`src/rtl/uart_rx.sv`:
```
// rtl/uart_rx.sv - UART receiver: 2-FF sync, mid-bit sampling, sticky status flags.
// Optional even parity bit enabled by defining UART_RX_PARITY_EN.
module uart_rx #(
  parameter int CLKS_PER_BIT = 434
) (
  input  logic       i_clk,
  input  logic       i_rst_n,
  input  logic       i_rx,
  input  logic       i_rx_clear,
  output logic [7:0] o_rx_data,
  output logic       o_rx_ready,
  output logic       o_overrun,
  output logic       o_framing_error,
  output logic       o_parity_error,
  output logic       o_rx_busy
);

  localparam int CNT_W = $clog2(CLKS_PER_BIT);
  localparam logic [CNT_W-1:0] HALF_LAST = CNT_W'(CLKS_PER_BIT / 2 - 1);
  localparam logic [CNT_W-1:0] BIT_LAST  = CNT_W'(CLKS_PER_BIT - 1);

  typedef enum logic [2:0] {
    IDLE           = 3'd0,
    START_CHECK    = 3'd1,
    RECEIVE_DATA   = 3'd2,
    RECEIVE_PARITY = 3'd3,
    STOP_CHECK     = 3'd4,
    WAIT_IDLE      = 3'd5
  } state_e;

  state_e           state_q, state_d;
  logic             sync1_q, rx_s_q;
  logic [CNT_W-1:0] cnt_q, cnt_d;
  logic [2:0]       idx_q, idx_d;
  logic [7:0]       shift_q, shift_d;
  logic [7:0]       data_q, data_d;
  logic             ready_q, ready_d;
  logic             overrun_q, overrun_d;
  logic             ferr_q, ferr_d;
  logic             sample;
  logic             bit_done;
`ifdef UART_RX_PARITY_EN
  logic             par_q, par_d;
  logic             perr_q, perr_d;
`endif

  assign bit_done = (cnt_q == BIT_LAST);

  always_comb begin
    state_d   = state_q;
    idx_d     = idx_q;
    shift_d   = shift_q;
    data_d    = data_q;
    ready_d   = ready_q;
    overrun_d = overrun_q;
    ferr_d    = ferr_q;
    sample    = 1'b0;
`ifdef UART_RX_PARITY_EN
    par_d     = par_q;
    perr_d    = perr_q;
`endif

    // Clear is applied first so a flag raised by a frame completing this cycle survives it.
    if (i_rx_clear) begin
      ready_d   = 1'b0;
      overrun_d = 1'b0;
      ferr_d    = 1'b0;
`ifdef UART_RX_PARITY_EN
      perr_d    = 1'b0;
`endif
    end

    case (state_q)
      IDLE: begin
        if (!rx_s_q) state_d = START_CHECK;
      end
      START_CHECK: begin
        if (cnt_q == HALF_LAST) state_d = rx_s_q ? IDLE : RECEIVE_DATA;
      end
      RECEIVE_DATA: begin
        if (bit_done) begin
          sample  = 1'b1;
          shift_d = {rx_s_q, shift_q[7:1]};
          idx_d   = idx_q + 3'd1;
`ifdef UART_RX_PARITY_EN
          if (idx_q == 3'd7) state_d = RECEIVE_PARITY;
`else
          if (idx_q == 3'd7) state_d = STOP_CHECK;
`endif
        end
      end
`ifdef UART_RX_PARITY_EN
      RECEIVE_PARITY: begin
        if (bit_done) begin
          par_d   = rx_s_q;
          state_d = STOP_CHECK;
        end
      end
`endif
      STOP_CHECK: begin
        if (bit_done) begin
          if (rx_s_q) begin
            state_d = IDLE;
            data_d  = shift_q;
            ready_d = 1'b1;
            if (ready_q && !i_rx_clear) overrun_d = 1'b1;
`ifdef UART_RX_PARITY_EN
            if (^{shift_q, par_q}) perr_d = 1'b1;
`endif
          end else begin
            state_d = WAIT_IDLE;
            ferr_d  = 1'b1;
          end
        end
      end
      WAIT_IDLE: begin
        // A held-low break must not look like a fresh start bit.
        if (rx_s_q) state_d = IDLE;
      end
      default: state_d = IDLE;
    endcase

    if (state_d != state_q) idx_d = 3'd0;

    if (state_d != state_q || sample || state_q == IDLE || state_q == WAIT_IDLE)
      cnt_d = '0;
    else
      cnt_d = cnt_q + CNT_W'(1);
  end

  always_ff @(posedge i_clk) begin
    if (!i_rst_n) begin
      sync1_q   <= 1'b1;
      rx_s_q    <= 1'b1;
      state_q   <= IDLE;
      cnt_q     <= '0;
      idx_q     <= 3'd0;
      shift_q   <= 8'h00;
      data_q    <= 8'h00;
      ready_q   <= 1'b0;
      overrun_q <= 1'b0;
      ferr_q    <= 1'b0;
    end else begin
      sync1_q   <= i_rx;
      rx_s_q    <= sync1_q;
      state_q   <= state_d;
      cnt_q     <= cnt_d;
      idx_q     <= idx_d;
      shift_q   <= shift_d;
      data_q    <= data_d;
      ready_q   <= ready_d;
      overrun_q <= overrun_d;
      ferr_q    <= ferr_d;
    end
  end

`ifdef UART_RX_PARITY_EN
  always_ff @(posedge i_clk) begin
    if (!i_rst_n) begin
      par_q  <= 1'b0;
      perr_q <= 1'b0;
    end else begin
      par_q  <= par_d;
      perr_q <= perr_d;
    end
  end

  assign o_parity_error = perr_q;
`else
  assign o_parity_error = 1'b0;
`endif

  assign o_rx_data       = data_q;
  assign o_rx_ready      = ready_q;
  assign o_overrun       = overrun_q;
  assign o_framing_error = ferr_q;
  assign o_rx_busy       = (state_q != IDLE);

endmodule
```
`config.mk`:
```
export PLATFORM = ihp-sg13g2
export DESIGN_NAME = uart_rx
export DESIGN_NICKNAME = d
export VERILOG_FILES = /design/src/rtl/uart_rx.sv
export SDC_FILE = /design/constraint.sdc
export NUM_CORES = 1
export LEC_CHECK = 0
export ABC_CLOCK_PERIOD_IN_PS = 3700
export BUFFER_PORTS_ARGS = -buffer_cell sg13g2_buf_2
export CAP_MARGIN = 25
export CORE_MARGIN = 18
export CORE_UTILIZATION = 45
export CTS_CLUSTER_SIZE = 8
export DETAILED_ROUTE_END_ITERATION = 16
export GPL_ROUTABILITY_DRIVEN = 0
export SLEW_MARGIN = 20
export SYNTH_ARGS = -nofsm -noshare
export SYNTH_HDL_FRONTEND = slang
export SYNTH_SLANG_ARGS = --single-unit
```
`constraint.sdc`:
```
create_clock -name i_clk -period 3.7 [get_ports i_clk]
set_input_delay 0.37 -clock i_clk [delete_from_list [all_inputs] [get_ports i_clk]]
set_output_delay 0.37 -clock i_clk [all_outputs]
set_load 0.05 [all_outputs]
```
==> impl_results.md, run 1 <==
* CTS sink cnt at 36
* Total gr overflow at 0
* Critical Path RT at 3790 ps
* Worst Path Max Fanout at 8
* CTS Hold Bufs at 0
* N_diodes at 0
* Routed length on Metal3 at 1870 um
* Core footprint at 7030 sq um
* CTS tree: done
* Avg WL per Cell at 17.4 um
* IO Pins at 17
* Seq cells post-synth at 36
* Clk buf depth at 2
* Final cell count without fillers at 251
* Hold path cells at 1
* Max VDD drop at 0.703 mV
* Antenna violations before repair at 0
* Outcome: completed
* CP Launch Type: flop
* Vias/cell at 5.00
* Fin crit share at 0.416
* Critical path's top delay family: simple AND/OR/NAND/NOR gates
* Detailed Route WL at 4370 um
* Starting density of the core at 0.460
* Die ar. at 14,600 sq um
* DRC at 0
* Crit-path cells: or2_1 > nor4_2 > buf_1 > and2_1 > buf_1 > buf_1 > nand2_1 > a21oi_1
* Largest net degree at the start of global routing at 9
* Yosys top cell by area: dfrbpq_1
* CP arrival at between 1500 and 2000 ps
* Sequential-to-total area share from yosys stat at 0.545
* Synth warn at 1
* Post-synth top area share at 0.545
* Worst slew margin at 0.887
* Number of core rows at 22
* Most Crowded Layer GR: Metal2
* Final setup TNS at 0 ps
* Dpl hpwl at 3270 um
* Area growth syn-to-layout at 14.9%
* Detail Route Antenna Nets at 0
* Clock Skew at about 4.7 ps
* Worst Reg-to-Reg Cells at 8
* Fmax at approximately 650 MHz
* Global-route wire length before repair at 7490 um
* Syn avg cell area at 17.4 sq um
* Worst setup margin at 2160 ps
* Worst hold-check path type: flop to flop
* Num CTS Buffers at 9
* Clock root buffer: buf_4
* GR Layer Usage Metal3 at 0.0744
* Post-place setup slack at 2160 ps
* Max-fanout violation count at 0
* Library cells used by synthesis at 30
* Most frequent cells in the layout: 36 x dfrbpq_1, 36 x tiehi, 26 x nand2b_1
* Detailed Routing Iterations Pass 1 at 4
* Synth Cell Area at 3240 sq um
* Total number of vias at between 1,000 and 1,500
* Metal2 Use GR at 0.118
* Die X at around 120 um
* Vias in the first global route at about 1,400
* LEAKAGE at 215 nW
* # setup viols final at 0
* Share of cells above drive strength 1 at 0.112
* WP buf/inv at 3
* P per Cell Area at 196 nW/um^2
* Critical path endpoint category: flop
* Hold_sp: sync1_q$_SDFF_PN1_
* I/O Buffers at 15
* Postcts setup bufs at 0
* Post-synthesis cell count at 186
* Max-Cap Viols at 0
* Nets at 253
* RSZ-0062 raised after global routing: no
* # Taps at 0
* Worst-Margin Slew at 282 ps
* Die Span Y at approximately 120 um
* GR Util Metal4 at 0
* Synth area leaders: dfrbpq_1 55%, nand2b_1 7.3%, a21oi_1 5.9%, nand2_1 5.4%, nor2_1 4.0%
* Pins Over Slew Limit at 0
* Design area at 3720 sq um
* Dpl cell area at approximately 3600 sq um
* Worst path most repeated cell: buf_1
* Reg2Reg Setup Slack at 2160 ps
* Endpoint, Worst Hold: rx_s_q$_SDFF_PN1_
* Resize count post-CTS at 0
* Crit-path slowest cell: nor4_2
* CP max stage delay at about 220 ps
* Reg2reg end: shift_q[4]$_SDFFE_PN0P_
* Metal2 WL at 2430 um
* CP Class: flop to flop
* PnR Total Power at 0.000727 W
* Number of DRC markers in iteration 0 at 75
* CTS clock-pin slew for the worst setup and hold paths at 40 ps
* Endpoints failing hold at 0
* Placed insts at approximately 240
* Metal4 wire length at 70 um
* GRT Total Usage at 0.0469
* Minimum clock period at 1540 ps
* Clock latency on the worst-skew pair at between 200 and 250 ps
* H-tree depth at 3
* Reg2reg start: cnt_q[1]$_SDFF_PP0_
## cells in the mapped netlist (all sizes together)
library cell,number
a21oi,22
nor2,18
and2,2
a22oi,2
tielo,1
xor2,7
a221oi,1
tiehi,1
xnor2,4
nand3,5
dfrbpq,36
and4,2
nor4,1
or2,2
inv,2
or3,1
nand3b,2
buf,10
or4,2
nor3,6
nand2b,26
o21ai,1
nand2,25
nand4,7
## through the flow
step	hold slack, ps	util
2_1_floorplan	252	-
3_3_place_gp	255	0.507
3_5_place_dp	260	0.507
4_1_cts	270	0.529
5_1_grt	261	0.529
6_report	271	0.529
## worst max-delay path by stage
stage	start	endpoint	cells past startpoint
detailed placement	cnt_q[1]$_SDFF_PP0_	shift_q[4]$_SDFFE_PN0P_	8
CTS	cnt_q[1]$_SDFF_PP0_	shift_q[4]$_SDFFE_PN0P_	8
global placement	cnt_q[1]$_SDFF_PP0_	shift_q[4]$_SDFFE_PN0P_	8
floorplan	cnt_q[1]$_SDFF_PP0_	o_overrun$_SDFF_PN0_	7
finish	cnt_q[1]$_SDFF_PP0_	shift_q[4]$_SDFFE_PN0P_	8
global route	cnt_q[1]$_SDFF_PP0_	shift_q[4]$_SDFFE_PN0P_	8
## kinds of logic after synthesis
kind of cell / share of synthesized area
simple gates: 0.275
other cells: 0.00449
xor+xnor: 0.0494
buf+inv: 0.0488
compound gates: 0.0774
flops: 0.545
## state kept, by name (all words and copies together), names as in the netlist
name             cells
o_overrun            1
cnt_q                9
o_rx_ready           1
o_framing_error      1
o_rx_data            8
sync1_q              1
idx_q                3
rx_s_q               1
shift_q              8
state_q              3
## area by class of cell
| class | instances | area (sq um) |
|---|---|---|
| Clock buffer | 9 | 131 |
| Clock inverter | 4 | 21.8 |
| Fill cell | 415 | 3310 |
| Inverter | 2 | 10.9 |
| Multi-Input combinational cell | 136 | 1300 |
| Sequential cell | 36 | 1760 |
| Tie cell | 37 | 269 |
| Timing Repair Buffer | 27 | 223 |
## where the power goes
part	internal (W)	total [W]	switching, W
Clock	0.0000923	0.000183	0.0000909
Sequential	0.000525	0.000526	0.000000926
Combinational	0.00000434	0.0000172	0.0000129
Total	0.000622	0.000727	0.000105
## layer usage
metal,vias to the layer above,share of wire
Metal2,501,0.55
Metal3,11,0.43
Metal1,743,-
Metal5,-,0
Metal4,0,0.016
No activity file was read; power rests on OpenSTA's default activity.
==> run 2, diff against run 1 <==
ABC_CLOCK_PERIOD_IN_PS = 1600   (was 3700)
clock period = 1.6 ns   (was 3.7 ns; I/O delays follow)
==> run 2 against run 1 <==
  * Worst hold slack worse by 210 ps
  * Critical path depth is 2 lower
  * First-iteration DRC count is 16% lower
  * Power is 130% higher
  * Wire length is 2.9% higher
  * Setup slack worse by 2000 ps
  * Cell count is 0.40% higher
  * Register-to-register slack worse by 2000 ps
  * Combinational power is 140% higher
==> impl_results.md, run 2 (same netlist as run 1, synthesis figures left out) <==
* Dpl hpwl at 3330 um (+2.0%)
* Most frequent cells in the layout: 36 x dfrbpq_1, 36 x tiehi, 26 x nand2b_1
* Hold path cells at 2 (+1)
* Placed insts at 239 (+0.42%)
* Resize count post-CTS at 0 (unchanged)
* Clk buf depth at 2 (unchanged)
* Number of DRC markers in iteration 0 at 63 (-16%)
* Worst Reg-to-Reg Cells at 6 (-2)
* Vias in the first global route at 1,290 (-4.8%)
* CP arrival at 1510 ps (-120 ps)
* Fmax at 708 MHz (+9.0%)
* RSZ-0062 raised after global routing: no
* Fill cell count at 421 (+1.4%)
* Total number of vias at 1,282 (+2.2%)
* Worst hold-check path type: primary input to flop
* CTS sink cnt at 36 (unchanged)
* WHS at 60.7 ps (-211 ps)
* Number of core rows at 22 (unchanged)
* Starting density of the core at 0.460 (unchanged)
* Critical Path RT at 1700 ps (-2090 ps)
* DRC at 0 (unchanged)
* CP Launch Type: flop
* Max-Cap Viols at 0 (unchanged)
* Clock latency on the worst-skew pair at 220 ps (about the same)
* Detailed Routing Iterations Pass 1 at 4 (unchanged)
* Endpoints failing hold at 0 (unchanged)
* I/O Buffers at 15 (unchanged)
* Avg WL per Cell at 17.9 um (+2.5%)
* CTS clock-pin slew for the worst setup and hold paths at 40 ps (about the same)
* Minimum clock period at 1410 ps (-127 ps)
* Worst slew margin at 0.889 (+0.00189)
* Reg2reg start: cnt_q[0]$_SDFF_PP0_
* Pins Over Slew Limit at 0 (unchanged)
* Critical path endpoint category: flop
* Clock Skew at 3.31 ps (-1.41 ps)
* CP Class: flop to flop
* P per Cell Area at 450 nW/um^2 (+130%)
* Hold_sp: i_rx_clear
* Area of the multi-input gates at 1300 sq um (unchanged)
* Final core utilization at 0.530 (+0.00103)
* Total gr overflow at 0 (unchanged)
* Most Crowded Layer GR: Metal2
* Dpl cell area at 3570 sq um (+0.20%)
* GR Layer Usage Metal3 at 0.0719 (-0.00251)
* Metal2 Use GR at 0.125 (+0.00657)
* Largest net degree at the start of global routing at 9 (unchanged)
* Final cell count without fillers at 252 (+0.40%)
* Core footprint at 7030 sq um (unchanged)
* Detail Route Antenna Nets at 0 (unchanged)
* Max VDD drop at 2.48 mV (+250%)
* Num CTS Buffers at 9 (unchanged)
* Max FFs per register at 9 (unchanged)
* Fin crit share at 0.883 (+0.467)
* Area growth syn-to-layout at 15.1%
* # Taps at 0 (unchanged)
* Share of cells above drive strength 1 at 0.111 (-0.000443)
* Worst Path Max Fanout at 8 (unchanged)
* Nets at 254 (+0.40%)
* Register area at 1760 sq um (unchanged)
* Global-route wire length before repair at 7530 um (+0.57%)
* CTS Hold Bufs at 0 (unchanged)
* Endpoint, Worst Hold: o_overrun$_SDFF_PN0_
* CTS tree: done
* Reg2reg end: o_rx_data[4]$_SDFFE_PN0P_
* Vias/cell at 5.09 (+1.7%)
* Die Span Y at 121 um (unchanged)
* Die X at 121 um (unchanged)
* Antenna violations before repair at 0 (unchanged)
* Reg2Reg Setup Slack at 190 ps (-1970 ps)
* Max-fanout violation count at 0 (unchanged)
* Outcome: completed
* LEAKAGE at 215 nW (-0.32%)
* # setup viols final at 0 (unchanged)
* H-tree depth at 3 (unchanged)
* Die ar. at 14,600 sq um (unchanged)
* GRT Total Usage at 0.0476 (+0.000714)
* Detailed Route WL at 4500 um (+2.9%)
* Top reg by flops: cnt_q
* IO Pins at 17 (unchanged)
* Worst-Margin Slew at 278 ps (-4.75 ps)
* Design area at 3720 sq um (+0.20%)
* Postcts setup bufs at 0 (unchanged)
* GR Util Metal4 at 0 (unchanged)
* Final setup TNS at 0 ps (unchanged)
* Clock root buffer: buf_4
* N_diodes at 0 (unchanged)
==> run 2: cell types whose count changed in the layout (fill, tap and decap cells not counted), sizes merged <==
cell  before  now
buf       36   37
==> run 2: metrics by stage <==
step,setup slack [ps],power (W)
after floorplan,348,0.00126
after CTS,168,0.00169
final,187,0.00168
after detailed placement,175,0.00127
after global routing,36.3,0.00173
after global placement,206,0.00127
==> run 2: how the worst max path moves through the flow <==
| stage | startpoint | end | slack [ps] | cells after the start |
|---|---|---|---|---|
| final | cnt_q[0]$_SDFF_PP0_ | o_rx_data[4]$_SDFFE_PN0P_ | 190 | 6 |
| after global routing | cnt_q[0]$_SDFF_PP0_ | o_rx_data[3]$_SDFFE_PN0P_ | 40 | 6 |
| after CTS | cnt_q[0]$_SDFF_PP0_ | o_rx_data[4]$_SDFFE_PN0P_ | 170 | 6 |
| after detailed placement | cnt_q[0]$_SDFF_PP0_ | o_rx_data[6]$_SDFFE_PN0P_ | 180 | 6 |
| after global placement | cnt_q[1]$_SDFF_PP0_ | o_rx_data[6]$_SDFFE_PN0P_ | 210 | 6 |
| after floorplan | cnt_q[1]$_SDFF_PP0_ | o_overrun$_SDFF_PN0_ | 350 | 7 |
==> run 2: where the power goes <==
| group | switching (W) | internal (W) |
|---|---|---|
| clock network | 0.000204 | 0.000213 |
| registers | 0.00000237 | 0.00122 |
| logic | 0.0000308 | 0.0000102 |
==> run 2: final cells by class <==
cell class	count	share of cell area
clock inverters	4	0.00585
inverters	2	0.00292
multi-input cells	136	0.349
tie cells	37	0.0721
repair buffers	28	0.0619
flip-flops and latches	36	0.473
clock buffers	9	0.0351
==> run 2: metal layers <==
layer	vias to the layer above	wire length, um	share of wire
Metal1	746	-	-
Metal2	528	2560	0.57
Metal3	8	1920	0.43
Metal4	0	14	0.0031
Metal5	-	0	0
==> run 2: worst max-delay path, stage by stage, from the launching register on <==
cell	delay, ps
dfrbpq_1	260
nand2b_1	110
nor4_2	290
and4_1	280
buf_1	190
nand2_1	100
a21oi_1	70
